[config.mk]
export PLATFORM = ihp-sg13g2
export DESIGN_NAME = bcd_lcg_flat
export DESIGN_NICKNAME = d
export VERILOG_FILES = /design/src/rtl/bcd_lcg_if.sv /design/src/rtl/bcd_lcg.sv /design/src/flat_wrapper.sv
export SDC_FILE = /design/constraint.sdc
export NUM_CORES = 1
export LEC_CHECK = 0
export ABC_AREA = 1
export BUFFER_PORTS_ARGS = -buffer_cell sg13g2_buf_2
export CORE_ASPECT_RATIO = 1.1
export CORE_MARGIN = 22
export CORE_UTILIZATION = 30
export CTS_BUF_LIST = sg13g2_buf_2
export DETAILED_ROUTE_END_ITERATION = 16
export PLACE_DENSITY = 0.52
export SETUP_SLACK_MARGIN = 0.05
export SYNTH_ARGS = -nofsm -noshare
export SYNTH_HDL_FRONTEND = slang
export SYNTH_SLANG_ARGS = --single-unit
export TNS_END_PERCENT = 20
[constraint.sdc]
create_clock -name clk -period 2.8 [get_ports clk]
set_input_delay 0.42 -clock clk [delete_from_list [all_inputs] [get_ports clk]]
set_output_delay 0.42 -clock clk [all_outputs]
set_load 0.02 [all_outputs]
[src/rtl/bcd_lcg_if.sv]
// Handshake/data bundle between a BCD LCG and its user.
// Latency: none, wires only.
// Backpressure: out_valid/out_ready pair; result is held until out_ready.
//
// Signals:
//   seed_load, seed  : seed request and packed BCD seed (digit 0 in [3:0])
//   step             : request to compute the next state
//   out_ready        : consumer accepts the presented value
//   value            : current generator state, packed BCD
//   out_valid, busy  : result presented / computation in progress
//   seed_err         : one-cycle pulse when a seed with a non-BCD digit is rejected
interface bcd_lcg_if #(
  parameter int DIGITS = 4
);
  logic                  seed_load;
  logic [4*DIGITS-1:0]   seed;
  logic                  step;
  logic                  out_ready;
  logic [4*DIGITS-1:0]   value;
  logic                  out_valid;
  logic                  busy;
  logic                  seed_err;

  // master: the user driving requests and consuming results
  modport master (
    output seed_load, seed, step, out_ready,
    input  value, out_valid, busy, seed_err
  );

  // slave: the generator itself
  modport slave (
    input  seed_load, seed, step, out_ready,
    output value, out_valid, busy, seed_err
  );
endinterface

[src/rtl/bcd_lcg.sv]
// Digit-serial BCD linear congruential generator: value <= (MULT*value + INC) mod 10^DIGITS.
// Latency: DIGITS cycles from accepted step to out_valid; one result per DIGITS+1 cycles when chained.
// Backpressure: result held in HOLD until out_ready; step during HOLD without out_ready is ignored.
//
// Ports:
//   clk    : sole clock, rising edge
//   rst_n  : asynchronous active-low reset (clears state, value and all flags)
//   bus    : bcd_lcg_if.slave (seed_load/seed/step/out_ready in; value/out_valid/busy/seed_err out)
module bcd_lcg #(
  parameter int DIGITS = 4,
  parameter int MULT   = 3,
  parameter int INC    = 7
) (
  input  logic      clk,
  input  logic      rst_n,
  bcd_lcg_if.slave  bus
);

  // Reject illegal configurations at elaboration.
  generate
    if (DIGITS < 1 || DIGITS > 16) begin : g_bad_digits
      $error("bcd_lcg: DIGITS must be in 1..16");
    end
    if (MULT < 1 || MULT > 9) begin : g_bad_mult
      $error("bcd_lcg: MULT must be in 1..9");
    end
    if (INC < 0 || INC > 9) begin : g_bad_inc
      $error("bcd_lcg: INC must be in 0..9");
    end
  endgenerate

  localparam int                IDXW  = (DIGITS > 1) ? $clog2(DIGITS) : 1;
  localparam logic [IDXW-1:0]   LAST  = IDXW'(DIGITS - 1);
  localparam logic [6:0]        MULT7 = 7'(MULT);
  localparam logic [6:0]        INC7  = 7'(INC);

  typedef enum logic [1:0] {
    IDLE = 2'd0,
    CALC = 2'd1,
    HOLD = 2'd2
  } state_t;

  state_t                state_q, state_d;
  logic [4*DIGITS-1:0]   value_q, value_d;
  logic [4*DIGITS-1:0]   shadow_q, shadow_d;
  logic [IDXW-1:0]       idx_q, idx_d;
  logic [3:0]            carry_q, carry_d;
  logic                  err_q, err_d;

  // Digit datapath signals
  logic [3:0]            cur_dig;
  logic [6:0]            prod;
  logic [3:0]            res_dig;
  logic [3:0]            res_carry;
  logic [4*DIGITS-1:0]   shadow_ins;
  logic                  seed_ok;

  // One digit of MULT*value + INC per cycle. prod peaks at 9*9+9 = 90,
  // so the carry into the next digit always fits in 4 bits.
  always_comb begin
    cur_dig = 4'd0;
    for (int i = 0; i < DIGITS; i++) begin
      if (idx_q == IDXW'(i)) cur_dig = value_q[4*i +: 4];
    end

    prod      = MULT7 * {3'b000, cur_dig}
              + {3'b000, carry_q}
              + ((idx_q == '0) ? INC7 : 7'd0);
    res_dig   = 4'(prod % 7'd10);
    res_carry = 4'(prod / 7'd10);

    // Partial results accumulate here so value stays stable until the last digit.
    shadow_ins = shadow_q;
    for (int i = 0; i < DIGITS; i++) begin
      if (idx_q == IDXW'(i)) shadow_ins[4*i +: 4] = res_dig;
    end
  end

  // A seed is loadable only if every nibble is a valid BCD digit.
  always_comb begin
    seed_ok = 1'b1;
    for (int i = 0; i < DIGITS; i++) begin
      if (bus.seed[4*i +: 4] > 4'd9) seed_ok = 1'b0;
    end
  end

  // Next-state and datapath-control logic.
  always_comb begin
    state_d  = state_q;
    value_d  = value_q;
    shadow_d = shadow_q;
    idx_d    = idx_q;
    carry_d  = carry_q;
    err_d    = 1'b0;

    unique case (state_q)
      IDLE: begin
        if (bus.seed_load) begin
          if (seed_ok) value_d = bus.seed;
          else         err_d   = 1'b1;
        end else if (bus.step) begin
          state_d = CALC;
          idx_d   = '0;
          carry_d = 4'd0;
        end
      end

      CALC: begin
        shadow_d = shadow_ins;
        if (idx_q == LAST) begin
          // Final carry is dropped: the modulus is 10^DIGITS.
          value_d = shadow_ins;
          state_d = HOLD;
          idx_d   = '0;
          carry_d = 4'd0;
        end else begin
          idx_d   = idx_q + IDXW'(1);
          carry_d = res_carry;
        end
      end

      HOLD: begin
        // A seed request outranks consumption; a good seed discards the
        // unconsumed result, a bad one leaves it presented.
        if (bus.seed_load) begin
          if (seed_ok) begin
            value_d = bus.seed;
            state_d = IDLE;
          end else begin
            err_d   = 1'b1;
          end
        end else if (bus.out_ready) begin
          if (bus.step) begin
            state_d = CALC;
            idx_d   = '0;
            carry_d = 4'd0;
          end else begin
            state_d = IDLE;
          end
        end
      end

      default: begin
        state_d = IDLE;
      end
    endcase
  end

  // State register.
  always_ff @(posedge clk or negedge rst_n) begin
    if (!rst_n) begin
      state_q  <= IDLE;
      value_q  <= '0;
      shadow_q <= '0;
      idx_q    <= '0;
      carry_q  <= 4'd0;
      err_q    <= 1'b0;
    end else begin
      state_q  <= state_d;
      value_q  <= value_d;
      shadow_q <= shadow_d;
      idx_q    <= idx_d;
      carry_q  <= carry_d;
      err_q    <= err_d;
    end
  end

  // Status outputs decode straight from the state register so reset clears them at once.
  assign bus.value     = value_q;
  assign bus.out_valid = (state_q == HOLD);
  assign bus.busy      = (state_q == CALC);
  assign bus.seed_err  = err_q;

endmodule

[src/flat_wrapper.sv]
// flat-port wrapper written by rule: the top's interface ports become plain ports
module bcd_lcg_flat 
#(
  parameter int DIGITS = 4,
  parameter int MULT   = 3,
  parameter int INC    = 7
)
  (clk, rst_n, bus_seed_load, bus_seed, bus_step, bus_out_ready, bus_value, bus_out_valid, bus_busy, bus_seed_err);
  bcd_lcg_if #(.DIGITS(DIGITS)) bus_i ();
  input  logic clk;
  input  logic rst_n;
  input wire logic [$bits(bus_i.seed_load)-1:0] bus_seed_load;
  input wire logic [$bits(bus_i.seed)-1:0] bus_seed;
  input wire logic [$bits(bus_i.step)-1:0] bus_step;
  input wire logic [$bits(bus_i.out_ready)-1:0] bus_out_ready;
  output wire logic [$bits(bus_i.value)-1:0] bus_value;
  output wire logic [$bits(bus_i.out_valid)-1:0] bus_out_valid;
  output wire logic [$bits(bus_i.busy)-1:0] bus_busy;
  output wire logic [$bits(bus_i.seed_err)-1:0] bus_seed_err;
  assign bus_i.seed_load = bus_seed_load;
  assign bus_i.seed = bus_seed;
  assign bus_i.step = bus_step;
  assign bus_i.out_ready = bus_out_ready;
  assign bus_value = bus_i.value;
  assign bus_out_valid = bus_i.out_valid;
  assign bus_busy = bus_i.busy;
  assign bus_seed_err = bus_i.seed_err;
  bcd_lcg #(.DIGITS(DIGITS), .MULT(MULT), .INC(INC)) u_core (.clk(clk), .rst_n(rst_n), .bus(bus_i));
endmodule
== Yosys cells after proc, flatten, opt, wreduce, memory -nomap -nowiden ==
Index checks and enable logic that the tools add are counted.

* Flip-flop bits (word level): 41
* Output and inout port bits: 19
* Word-level logic and storage cells: 78

* $add $sub $neg: 3
* $mul: 1
* Divide/modulo/power cells: 2
* Order comparisons: 4
* Equality and inequality tests: 14
* Mux-type cells: 40
* Reductions and logical operators: 8

{| class="wikitable"
|+ Operator list
! operator !! number
|-
| $mux W4 || 13
|-
| $mux W16 || 3
|-
| $pmux W16 S2 || 1
|-
| $mux W2 || 11
|-
| $gt A4 B4 Y1 const B || 4
|-
| $pmux W2 S3 || 2
|-
| $pmux W4 S3 || 1
|-
| $mux W1 || 8
|-
| $ne A2 B2 Y1 const B || 4
|-
| $reduce_and A4 Y1 || 2
|-
| $add A6 B4 Y7 || 1
|-
| $add A7 B7 Y7 || 1
|-
| $div A7 B4 Y7 const B || 1
|-
| $mod A7 B4 Y7 const B || 1
|-
| $eq A2 B2 Y1 const B || 3
|-
| $mul A2 B4 Y6 const A || 1
|-
| $ne A2 B1 Y1 const B || 3
|-
| $reduce_and A5 Y1 || 1
|-
| $eq A2 B1 Y1 const B || 2
|-
| $logic_not A2 Y1 || 2
|-
| $mux W3 || 1
|-
| $ne A3 B2 Y1 const B || 1
|-
| $ne A3 B3 Y1 const B || 1
|-
| $reduce_bool A3 Y1 || 1
|-
| other kinds (3) || 3
|}

== Logic depth before layout (Yosys ltp) ==
Gate-level depths: netlist of run 1.

* Word-level depth: 12
* Mapped depth: 30
* Mapped depth without buffers: 29

== Worst setup path before layout of run 1 ==
Ideal clock, no wire load.

* Path kind: flip-flop to flip-flop
* Start: reg u_core.idx_q[0]
* End: reg u_core.value_q[13] (netlist: u_core.bus.value[13])
* Arrival time: 2112 ps
* Data required time: 2670 ps
* Setup slack: 558 ps
* Cell stages (with the launch flop): 24
* Buffers on the path: 1
* Clock period less this slack: 2242 ps
* Cell sequence: dfrbpq_1 buf_16 nor2_2 nand2_2 nand2_2 nor2_2 xnor2_1 xnor2_1 xnor2_1 nor2b_2 a21oi_2 nor2_2 nor2b_2 xnor2_1 nor2_1 nand2_2 inv_2 o21ai_1 nand2_2 nand2_2 nand2_2 nand3_1 a21o_1 a22oi_1

* Longest elaborated chain between the ends: 12
* Elaborated cells on any way between the ends: 18
* Those cells by class: add/sub (2); mul (1); div (1); eq/ne (4); mux (8); reduce/logical (2)

{| class="wikitable"
|+ Ends and longest elaborated chain
! element !! line !! RTL
|-
| start: declaration || bcd_lcg.sv:46 || <nowiki>logic [IDXW-1:0] idx_q, idx_d;</nowiki>
|-
| start signal: assignment || bcd_lcg.sv:162 || <nowiki>idx_q <= idx_d;</nowiki>
|-
| $logic_not A2 Y1 || bcd_lcg.sv:63, bcd_lcg.sv:68 ||
|-
| $mux W4 (4 in series) || bcd_lcg.sv:63 || <nowiki>if (idx_q == IDXW'(i)) cur_dig = value_q[4*i +: 4];</nowiki>
|-
| $mul A2 B4 Y6 || bcd_lcg.sv:66 || <nowiki>prod = MULT7 * {3'b000, cur_dig}</nowiki>
|-
| $add A6 B4 Y7 || bcd_lcg.sv:67 || <nowiki>+ {3'b000, carry_q}</nowiki>
|-
| $add A7 B7 Y7 || bcd_lcg.sv:68 || <nowiki>+ ((idx_q == '0) ? INC7 : 7'd0);</nowiki>
|-
| $mod A7 B4 Y7 || bcd_lcg.sv:69 || <nowiki>res_dig = 4'(prod % 7'd10);</nowiki>
|-
| $mux W4 || bcd_lcg.sv:75 || <nowiki>if (idx_q == IDXW'(i)) shadow_ins[4*i +: 4] = res_dig;</nowiki>
|-
| $mux W16 || bcd_lcg.sv:110 || <nowiki>if (idx_q == LAST) begin</nowiki>
|-
| $pmux W16 S2 || bcd_lcg.sv:96 || <nowiki>unique case (state_q)</nowiki>
|-
| end signal: assignment || bcd_lcg.sv:160 || <nowiki>value_q <= value_d;</nowiki>
|-
| end: declaration || bcd_lcg.sv:44 || <nowiki>logic [4*DIGITS-1:0] value_q, value_d;</nowiki>
|}

Parallel ways exist; a longest one is shown, timed or not. The select of a mux whose other input is x is not followed.
A chain may end at the register's enable or synchronous reset.

== Worst setup path in the final report of run 1 ==
* Start: reg u_core.idx_q[0]
* End: reg u_core.value_q[3] (netlist: u_core.bus.value[3])

* Longest elaborated chain between the ends: 12
* Elaborated cells on any way between the ends: 18
* Those cells by class: add/sub (2); mul (1); div (1); eq/ne (4); mux (8); reduce/logical (2)

{| class="wikitable"
|+ Ends and longest elaborated chain
! element !! line
|-
| $logic_not A2 Y1 || bcd_lcg.sv:63, bcd_lcg.sv:68, bcd_lcg.sv:75
|-
| $mux W4 (4 in series) || bcd_lcg.sv:63
|-
| $mul A2 B4 Y6 || bcd_lcg.sv:66
|-
| $add A6 B4 Y7 || bcd_lcg.sv:67
|-
| $add A7 B7 Y7 || bcd_lcg.sv:68
|-
| $mod A7 B4 Y7 || bcd_lcg.sv:69
|-
| $mux W4 || bcd_lcg.sv:75
|-
| $mux W16 || bcd_lcg.sv:110
|-
| $pmux W16 S2 || bcd_lcg.sv:96
|}

Parallel ways exist; a longest one is shown, timed or not. The select of a mux whose other input is x is not followed.

==> results by group, run 1 <==
Status
  – Status: completed

Synth
  – Mapped Area: 4770 sq um
  – Seq/Total Area, Yosys: 41.1%
  – Synth top area share: 41.1%
  – Synth warn: 1
  – Post-Syn Instances: 348
  – Cell taking the most area after synthesis: dfrbpq_1
  – Post-synthesis cell type count: 25
  – Synth Register Bits: 40
  – Syn nets: 369
  – Synth area leaders: dfrbpq_1 (41%), o21ai_1 (7.2%), nand2_2 (6.9%), inv_1 (5.9%), nand3_1 (5.3%)
  – Syn Area/Cell: 13.7 sq um

Timing
  – Final Hold Viols: 0
  – Crit path time final: 2.62 ns
  – Final worst-path cycle share: 93.4%
  – Slew @ Worst Pin: 0.358 ns
  – Max_slew headroom: 85.7%
  – Max-fanout violation count: 0
  – Setup clock skew after layout: 0.0134 ns
  – Endpoints failing setup: 0
  – Max Transition Viols Final: 0
  – Fmax: 382 MHz
  – RSZ-0062 raised after global routing: yes

Final layout
  – Multi-input logic area: 2370 sq um
  – Nets: 457
  – N_diodes: 0
  – Layout fillers: 1069
  – Layout area overhead: 15.2%
  – Register area: 1960 sq um
  – Share of cells above drive strength 1: 27.9%
  – Post-Route Utilization: 35.6%

Job
  – Max Cap Viol: 0

GRT
  – Largest net degree at the start of global routing: 9
  – Total grt overflow: 0
  – Initial antenna violation count: 0
  – Vias in the first global route: 2612
  – First-pass GRT wire length: 16500 microns
  – Total track usage: 5.20%

Detailed routing
  – Metal3 WL: 4850 microns
  – Post-DRT Antenna Nets: 0
  – DRC viols: 0
  – DR pass1 iterations: 4
  – Metal4 wire len: 678 microns
  – Iteration-0 DRC count of the detailed router: 131
  – Vias/cell: 6.00
  – Drt total wl: 11200 microns
  – WL per Instance: 25.8 microns
  – Wire length on Metal2: 5670 microns
  – Routed via count: 2602
  – Highest metal used: Metal4

Placed design
  – Post-detail-place hpwl: 8830 microns
  – Placer Congestion: 0.520
  – Port bufs: 39

Setup path
  – Data required time of the worst path: 2.92 ns
  – Critical Path End Type: flop
  – Crit path launch type: flop
  – Worst r2r path cells: 26
  – Max FO, Critical Path: 8
  – CP arrival: 2.74 ns
  – WS Path Type: reg -> reg

Floorplan
  – Core area: 15400 sq um
  – Die span in x: 164 microns
  – Io pins: 40
  – Initial Utilization: 30.9%
  – Die height: 176 microns
  – Standard-cell rows: 34
  – Die ar.: 28900 sq um
  – Tap Cells: 0

CTS
  – Clock Pin Slew Worst Setup and Hold Paths: 0.07 ns
  – CTS max path bufs: 2
  – Sink Count: 40
  – Root Buffer: buf_2
  – Post-CTS Hold Buffers: 0
  – Clk Latency, worst-skew pair: 0.26 ns
  – CTS tree: built
  – Total CTS buffers: 9
  – Number of H-tree levels: 3

Hold path
  – Hold Path Stages: 2
  – Hold Path Class: reg -> reg
## per-stage QoR
stage               hold WS, ns  cell area [sq um]  worst slack (ns)  TNS [ns]  instances
floorplan                 0.277               4770             0.558         0        348
global placement          0.294               5160             0.185         0        403
detailed placement        0.294               5160             0.135         0        403
CTS                       0.315               5250             0.101         0        412
global route              0.329               5490           -0.0283    -0.118        434
finish                    0.313               5490             0.184         0        434
## worst paths after layout
check                                    start                    to  slack, ns
hold / removal             u_core.shadow_q[11]   u_core.shadow_q[11]       0.31
hold reg to reg            u_core.shadow_q[11]   u_core.shadow_q[11]       0.31
max in group asynchronous                rst_n  u_core.bus.value[13]       1.92
min in group asynchronous                rst_n  u_core.bus.value[10]       0.39
setup / recovery               u_core.idx_q[0]   u_core.bus.value[3]       0.18
setup reg to reg               u_core.idx_q[0]   u_core.bus.value[3]       0.18
## state kept, by name, summed over array words and instances, names as in the netlist
| name | cells |
|---|---|
| u_core.carry_q | 3 |
| u_core.idx_q | 2 |
| u_core.bus.seed_err | 1 |
| u_core.bus.value | 16 |
| u_core.state_q | 2 |
| u_core.shadow_q | 16 |
## cells in the final DEF, fill, tap and decap left out
cell / count
a21o_1: 2
a21oi_1: 27
a21oi_2: 6
a221oi_1: 5
a22oi_1: 14
buf_1: 43
buf_2: 50
buf_4: 1
buf_8: 2
dfrbpq_1: 38
dfrbpq_2: 2
inv_1: 52
inv_2: 4
inv_4: 2
nand2_1: 26
nand2_2: 38
nand2b_1: 4
nand3_1: 28
nand3b_1: 1
nand4_1: 1
nor2_1: 16
nor2_2: 11
nor2b_1: 2
nor2b_2: 4
nor3_1: 5
nor3_2: 1
o21ai_1: 38
xnor2_1: 11
## metal layers
metal / vias to the layer above / global-route usage, %
Metal4: 0 / 0.142
Metal2: 1161 / 12.9
Metal5: - / 0
Metal3: 87 / 8.29
Metal1: 1354 / -
## repair_timing
item	4_1_cts	5_1_grt
setup buffers	0	22
hold endpoints to repair	0	0
setup endpoints to repair	0	24
gates resized for setup	0	20
## synthesized netlist by cell type
library cell	instances
nor2_2	8
nand3_1	28
nand3b_1	1
a221oi_1	5
nand2_2	30
buf_16	2
o21ai_1	38
inv_2	5
xnor2_1	11
inv_4	1
a21oi_2	6
nor3_2	1
dfrbpq_1	40
nor3_1	5
nand2_1	34
nand2b_1	4
inv_1	52
nor2_1	19
nor2b_2	4
a21oi_1	27
nor2b_1	2
a21o_1	2
buf_1	8
nand4_1	1
a22oi_1	14
## kinds of logic after synthesis
kind of cell / Yosys count / synth area share, %
xor+xnor: 11 / 3.35
simple gates: 137 / 26.1
compound gates: 92 / 19.4
buf+inv: 68 / 10.0
flops: 40 / 41.1
## area by class of cell
class,count,area share (%)
inverters,58,6.08
repair buffers,87,13.6
multi-input cells,240,43.1
clock buffers,9,1.49
flip-flops and latches,40,35.7
## worst max-delay path, cell delays in order (launching register included)
cell      delay (ns)
dfrbpq_2        0.28
buf_8           0.11
nand3_1         0.12
nand2_1         0.09
nor2_2          0.08
nand2_2         0.06
nand3_1         0.12
nand3_1         0.09
nand3_1         0.11
nand2_2         0.06
nand2_2         0.06
a21oi_2         0.12
nor2_2          0.06
nor2b_2         0.05
xnor2_1         0.15
nor2b_2         0.18
nand2_2         0.07
nand2_2         0.04
nand2_2         0.05
nand2_2         0.04
nand2_2         0.06
buf_1           0.07
nand2_1         0.04
o21ai_1         0.05
buf_2           0.11
o21ai_1         0.12
a22oi_1         0.08
Power of run 1 is left out: the tool's default activity adds up to more than one toggle a clock period on the data nets, which glitch-free logic cannot reach.
==> run 2: changes to the inputs <==
--- a/config.mk
+++ b/config.mk
@@ -11,8 +11,10 @@
 export CORE_MARGIN = 22
 export CORE_UTILIZATION = 30
 export CTS_BUF_LIST = sg13g2_buf_2
+export CTS_CLUSTER_SIZE = 6
 export DETAILED_ROUTE_END_ITERATION = 16
 export PLACE_DENSITY = 0.52
+export REMOVE_ABC_BUFFERS = 1
 export SETUP_SLACK_MARGIN = 0.05
 export SYNTH_ARGS = -nofsm -noshare
 export SYNTH_HDL_FRONTEND = slang
==> results by group, run 2 (synthesis results as in run 1) <==
Detailed routing
  – DR pass1 iterations: 4 (unchanged)
  – Routed via count: 2597 (-0.19%)
  – Drt total wl: 11000 microns (-2.2%)
  – Post-DRT Antenna Nets: 0 (unchanged)
  – Vias/cell: 6.05 (+0.97%)
  – WL per Instance: 25.5 microns (-1.0%)
  – Iteration-0 DRC count of the detailed router: 90 (-31%)
  – DRC viols: 0 (unchanged)

Setup path
  – CP arrival: 2.73 ns (about the same)
  – Slowest cell on the critical path: dfrbpq_2
  – Max FO, Critical Path: 6 (-2)
  – CP dominant cell by count: nand2_2
  – Data required time of the worst path: 2.93 ns (about the same)
  – WS Path Type: reg -> reg
  – Critical Path End Type: flop
  – Crit path launch type: flop
  – Crit-path max cell delay: 0.24 ns (-0.04 ns)

Timing
  – Endpoints failing setup: 0 (unchanged)
  – RSZ-0062 raised after global routing: yes
  – Max-fanout violation count: 0 (unchanged)
  – Max_slew headroom: 86.7% (+0.99 points)
  – Final Hold Viols: 0 (unchanged)
  – Fmax: 384 MHz (+0.40%)
  – Crit path time final: 2.61 ns (-0.0104 ns)
  – Final worst setup slack: 0.194 ns (+0.0104 ns)
  – Max Transition Viols Final: 0 (unchanged)
  – Slew @ Worst Pin: 0.333 ns (-0.0248 ns)
  – Final setup TNS: 0 ns (unchanged)
  – Final worst-path cycle share: 93.1% (-0.37 points)
  – Setup clock skew after layout: 0.00850 ns (-0.00491 ns)

Final layout
  – Layout area overhead: 13.5%
  – Post-Route Utilization: 35.1% (-0.53 points)
  – Most frequent cells in the layout: inv_1 (51), buf_2 (51), o21ai_1 (38), buf_1 (38), dfrbpq_1 (38)
  – Fin cells: 429 (-1.2%)
  – Nets: 452 (-1.1%)
  – Share of cells above drive strength 1: 26.6% (-1.3 points)
  – Biggest regs: u_core.bus.value: 16 flops, u_core.shadow_q: 16 flops, u_core.carry_q: 3 flops
  – N_diodes: 0 (unchanged)

GRT
  – Largest net degree at the start of global routing: 9 (unchanged)
  – Metal3 Usage GRT: 8.38% (+0.086 points)
  – Metal4 Use GR: 0% (-0.14 points)
  – Total track usage: 5.18% (-0.017 points)
  – Metal2 Use GR: 12.8% (-0.047 points)
  – First-pass GRT wire length: 16800 microns (+1.9%)
  – Vias in the first global route: 2651 (+1.5%)
  – GR peak layer: Metal2
  – Total grt overflow: 0 (unchanged)
  – Initial antenna violation count: 0 (unchanged)

Placed design
  – Placer Congestion: 0.511 (-1.7%)
  – Post-detail-place hpwl: 8690 microns (-1.6%)
  – Placed instance count: 402 (-0.25%)
  – Port bufs: 39 (unchanged)
  – DP Worst Slack: 0.126 ns (-0.00988 ns)

Floorplan
  – Die height: 176 microns (unchanged)
  – Initial Utilization: 30.9% (unchanged)
  – Die ar.: 28900 sq um (unchanged)
  – Tap Cells: 0 (unchanged)
  – Io pins: 40 (unchanged)
  – Standard-cell rows: 34 (unchanged)
  – Die span in x: 164 microns (unchanged)
  – Core area: 15400 sq um (unchanged)

CTS
  – Clock Pin Slew Worst Setup and Hold Paths: 0.06 ns (about the same)
  – Total CTS buffers: 9 (unchanged)
  – CTS tree: built
  – Clk Latency, worst-skew pair: 0.26 ns (about the same)
  – Post-CTS Hold Buffers: 0 (unchanged)
  – Root Buffer: buf_2
  – Sink Count: 40 (unchanged)
  – CTS max path bufs: 2 (unchanged)
  – Number of H-tree levels: 3 (unchanged)

Hold path
  – Hold Path Class: reg -> reg

Job
  – Max Cap Viol: 0 (unchanged)

Status
  – Status: completed
run 2: cell count changes in the layout (fill, tap and decap cells not counted):
| cell | delta |
|---|---|
| nand2_1 | +6 |
| nand2_2 | -6 |
| buf_1 | -5 |
| inv_2 | +2 |
| nor2_1 | +2 |
| nor2_2 | -2 |
| buf_2 | +1 |
| buf_8 | -1 |
| inv_1 | -1 |
| inv_4 | -1 |
run 2: stage by stage:
step / hold WS [ns] / instance area, sq um
global placement: 0.294 / 5150
floorplan: 0.277 / 4620
finish: 0.308 / 5410
CTS: 0.312 / 5240
global route: 0.280 / 5410
detailed placement: 0.292 / 5150
run 2: path summary, 6_finish.rpt:
kind,startpoint,end,slack (ns),cells past startpoint
hold / removal,u_core.shadow_q[13],u_core.shadow_q[13],0.31,2
min in group asynchronous,rst_n,u_core.shadow_q[12],0.33,1
hold reg to reg,u_core.shadow_q[13],u_core.shadow_q[13],0.31,2
setup / recovery,u_core.idx_q[1],u_core.bus.value[13],0.19,25
max in group asynchronous,rst_n,u_core.shadow_q[9],1.73,4
setup reg to reg,u_core.idx_q[1],u_core.bus.value[13],0.19,25
run 2: final cells by class:
cell class	count	area (sq um)
repair buffers	82	695
flip-flops and latches	40	1960
inverters	58	332
fillers	1065	10000
clock buffers	9	81.6
multi-input cells	240	2340
run 2: timing repair:
action | 4_1_cts | 5_1_grt
endpoints found under the setup margin | 0 | 24
resized for setup | 0 | 8
setup buffers | 0 | 18
run 2: metal layers:
layer	vias to the layer above	wire length (microns)	share of wire, %
Metal5	-	0	0
Metal4	0	187	1.7
Metal3	46	4790	44
Metal2	1210	5980	55
Metal1	1341	-	-
run 2: critical path, delay by kind of cell (launching register included):
kind	cells	cell delay (ns)
AOI/OAI and AO/OA	5	0.60
xor gates and xnor gates	3	0.37
buffers and inverters	3	0.24
DFF	1	0.24
and+or+nand+nor	14	1.02
Power of run 2 is left out for the same reason.
==> run 3: changes to the inputs <==
--- a/config.mk
+++ b/config.mk
@@ -9,11 +9,11 @@
 export BUFFER_PORTS_ARGS = -buffer_cell sg13g2_buf_2
 export CORE_ASPECT_RATIO = 1.1
 export CORE_MARGIN = 22
-export CORE_UTILIZATION = 30
+export CORE_UTILIZATION = 59
 export CTS_BUF_LIST = sg13g2_buf_2
 export CTS_CLUSTER_SIZE = 6
 export DETAILED_ROUTE_END_ITERATION = 16
-export PLACE_DENSITY = 0.52
+export PLACE_DENSITY = 0.88
 export REMOVE_ABC_BUFFERS = 1
 export SETUP_SLACK_MARGIN = 0.05
 export SYNTH_ARGS = -nofsm -noshare
==> results by group, run 3 (synthesis results as in run 1) <==
Final layout
  – Final Instance Area: 5310 sq um (-1.9%)
  – Most frequent cells in the layout: inv_1 (52), buf_2 (49), o21ai_1 (38), dfrbpq_1 (38), nand2_2 (33)
  – Share of cells above drive strength 1: 27.2% (+0.59 points)
  – Multi-input logic area: 2350 sq um (+0.31%)
  – Register area: 1960 sq um (unchanged)
  – Layout area overhead: 11.4%
  – Layout fillers: 378 (-65%)
  – Nets: 439 (-2.9%)
  – Biggest regs: u_core.bus.value: 16 flops, u_core.shadow_q: 16 flops, u_core.carry_q: 3 flops
  – Post-Route Utilization: 68.5% (+33 points)
  – N_diodes: 0 (unchanged)
  – Commonest non-fill, non-tap cell in the layout: inv_1

Timing
  – Final Hold Viols: 0 (unchanged)
  – Max Transition Viols Final: 0 (unchanged)
  – Slew @ Worst Pin: 0.309 ns (-0.0241 ns)
  – Fmax: 387 MHz (+0.74%)
  – Final worst setup slack: 0.213 ns (+0.0191 ns)
  – RSZ-0062 raised after global routing: no
  – Final setup TNS: 0 ns (unchanged)
  – Final worst-path cycle share: 92.4% (-0.68 points)
  – Max-fanout violation count: 0 (unchanged)
  – Endpoints failing setup: 0 (unchanged)
  – Setup clock skew after layout: 0.00978 ns (+0.00128 ns)
  – Crit path time final: 2.59 ns (-0.0191 ns)
  – Max_slew headroom: 87.7% (+0.96 points)

CTS
  – Post-CTS Hold Buffers: 0 (unchanged)
  – CTS max path bufs: 2 (unchanged)
  – Sink Count: 40 (unchanged)
  – Total CTS buffers: 9 (unchanged)
  – Root Buffer: buf_2
  – Number of H-tree levels: 3 (unchanged)
  – CTS tree: built
  – Clock Pin Slew Worst Setup and Hold Paths: 0.06 ns (about the same)
  – Clk Latency, worst-skew pair: 0.25 ns (about the same)

Setup path
  – Max FO, Critical Path: 7 (+1)
  – CP arrival: 2.70 ns (-0.03 ns)
  – Data required time of the worst path: 2.92 ns (about the same)
  – Critical Path End Type: flop
  – WS Path Type: reg -> reg
  – Worst r2r path cells: 27 (+8.0%)
  – Crit path launch type: flop

Detailed routing
  – Routed via count: 2545 (-2.0%)
  – Highest metal used: Metal5
  – Metal4 wire len: 717 microns (+280%)
  – Wire length on Metal2: 5470 microns (-8.5%)
  – Drt total wl: 9840 microns (-10%)
  – Metal3 WL: 3650 microns (-24%)
  – WL per Instance: 23.7 microns (-7.3%)
  – Vias/cell: 6.12 (+1.1%)
  – DR pass1 iterations: 4 (unchanged)
  – Iteration-0 DRC count of the detailed router: 201 (+120%)
  – Post-DRT Antenna Nets: 0 (unchanged)
  – DRC viols: 0 (unchanged)

Placed design
  – Port bufs: 39 (unchanged)
  – DP Worst Slack: 0.154 ns (+0.0289 ns)
  – Placer Congestion: 0.494 (-3.4%)
  – Post-detail-place hpwl: 7870 microns (-9.4%)
  – Placed cell area: 5150 sq um (-0.14%)

Floorplan
  – Standard-cell rows: 24 (-29%)
  – Core area: 7750 sq um (-50%)
  – Initial Utilization: 61.5% (+31 points)
  – Io pins: 40 (unchanged)
  – Tap Cells: 0 (unchanged)
  – Die height: 138 microns (-22%)
  – Die ar.: 17900 sq um (-38%)
  – Die span in x: 130 microns (-21%)

Hold path
  – Hold Path Stages: 2 (unchanged)
  – Hold Path Class: reg -> reg

GRT
  – First-pass GRT wire length: 15200 microns (-9.3%)
  – Initial antenna violation count: 0 (unchanged)
  – Total grt overflow: 0 (unchanged)
  – Largest net degree at the start of global routing: 9 (unchanged)
  – Total track usage: 7.40% (+2.2 points)
  – Vias in the first global route: 2454 (-7.4%)

Status
  – Status: completed

Job
  – Max Cap Viol: 0 (unchanged)
==> run 3: metal layers <==
| metal | vias to the layer above | global-route usage [%] |
|---|---|---|
| Metal2 | 1125 | 21.1 |
| Metal4 | 4 | 0.491 |
| Metal1 | 1316 | - |
| Metal3 | 100 | 9.58 |
| Metal5 | - | 0 |
==> run 3: what timing repair did <==
action | 4_1_cts | 5_1_grt
setup buffers | 0 | 6
endpoints found under the hold margin | 0 | 0
setup endpoints to repair | 0 | 24
resized for setup | 0 | 10
==> run 3: layout make-up <==
class	count	share of cell area (%)
inverter	58	6.22
clock buffer	9	1.54
multi-input combinational	240	44.2
timing repair buffer	69	11.1
sequential	40	37.0
==> run 3: path summary, 6_finish.rpt <==
check,from,end,slack (ns)
max in group asynchronous,rst_n,u_core.bus.value[0],1.67
setup / recovery,u_core.idx_q[0],u_core.shadow_q[10],0.21
hold / removal,u_core.shadow_q[8],u_core.shadow_q[8],0.32
hold reg to reg,u_core.shadow_q[8],u_core.shadow_q[8],0.32
min in group asynchronous,rst_n,u_core.bus.value[9],0.36
setup reg to reg,u_core.idx_q[0],u_core.shadow_q[10],0.21
==> run 3: critical path, cell delays in order, from the launching register on <==
cell	delay, ns
dfrbpq_2	0.24
buf_4	0.13
nand2_2	0.09
inv_1	0.06
nand2_1	0.07
nand2_2	0.06
nor2_2	0.04
xnor2_1	0.10
xnor2_1	0.14
a22oi_1	0.18
nand2_2	0.10
a21oi_2	0.10
nor2_2	0.05
nor2b_2	0.05
xnor2_1	0.14
nor2b_2	0.17
nand2_2	0.08
nand2_2	0.04
nand2_1	0.05
nand2_1	0.05
nand2_2	0.06
nand2_2	0.04
nand2_2	0.06
nand2_2	0.07
nand2_2	0.10
nand3_1	0.07
nand2_2	0.08
o21ai_1	0.05
==> run 3: stage by stage <==
stage | cells | hold slack [ns]
2_1_floorplan | 338 | 0.277
3_5_place_dp | 401 | 0.299
3_3_place_gp | 401 | 0.292
5_1_grt | 416 | 0.334
6_report | 416 | 0.315
4_1_cts | 410 | 0.318
Power of run 3 is left out for the same reason.
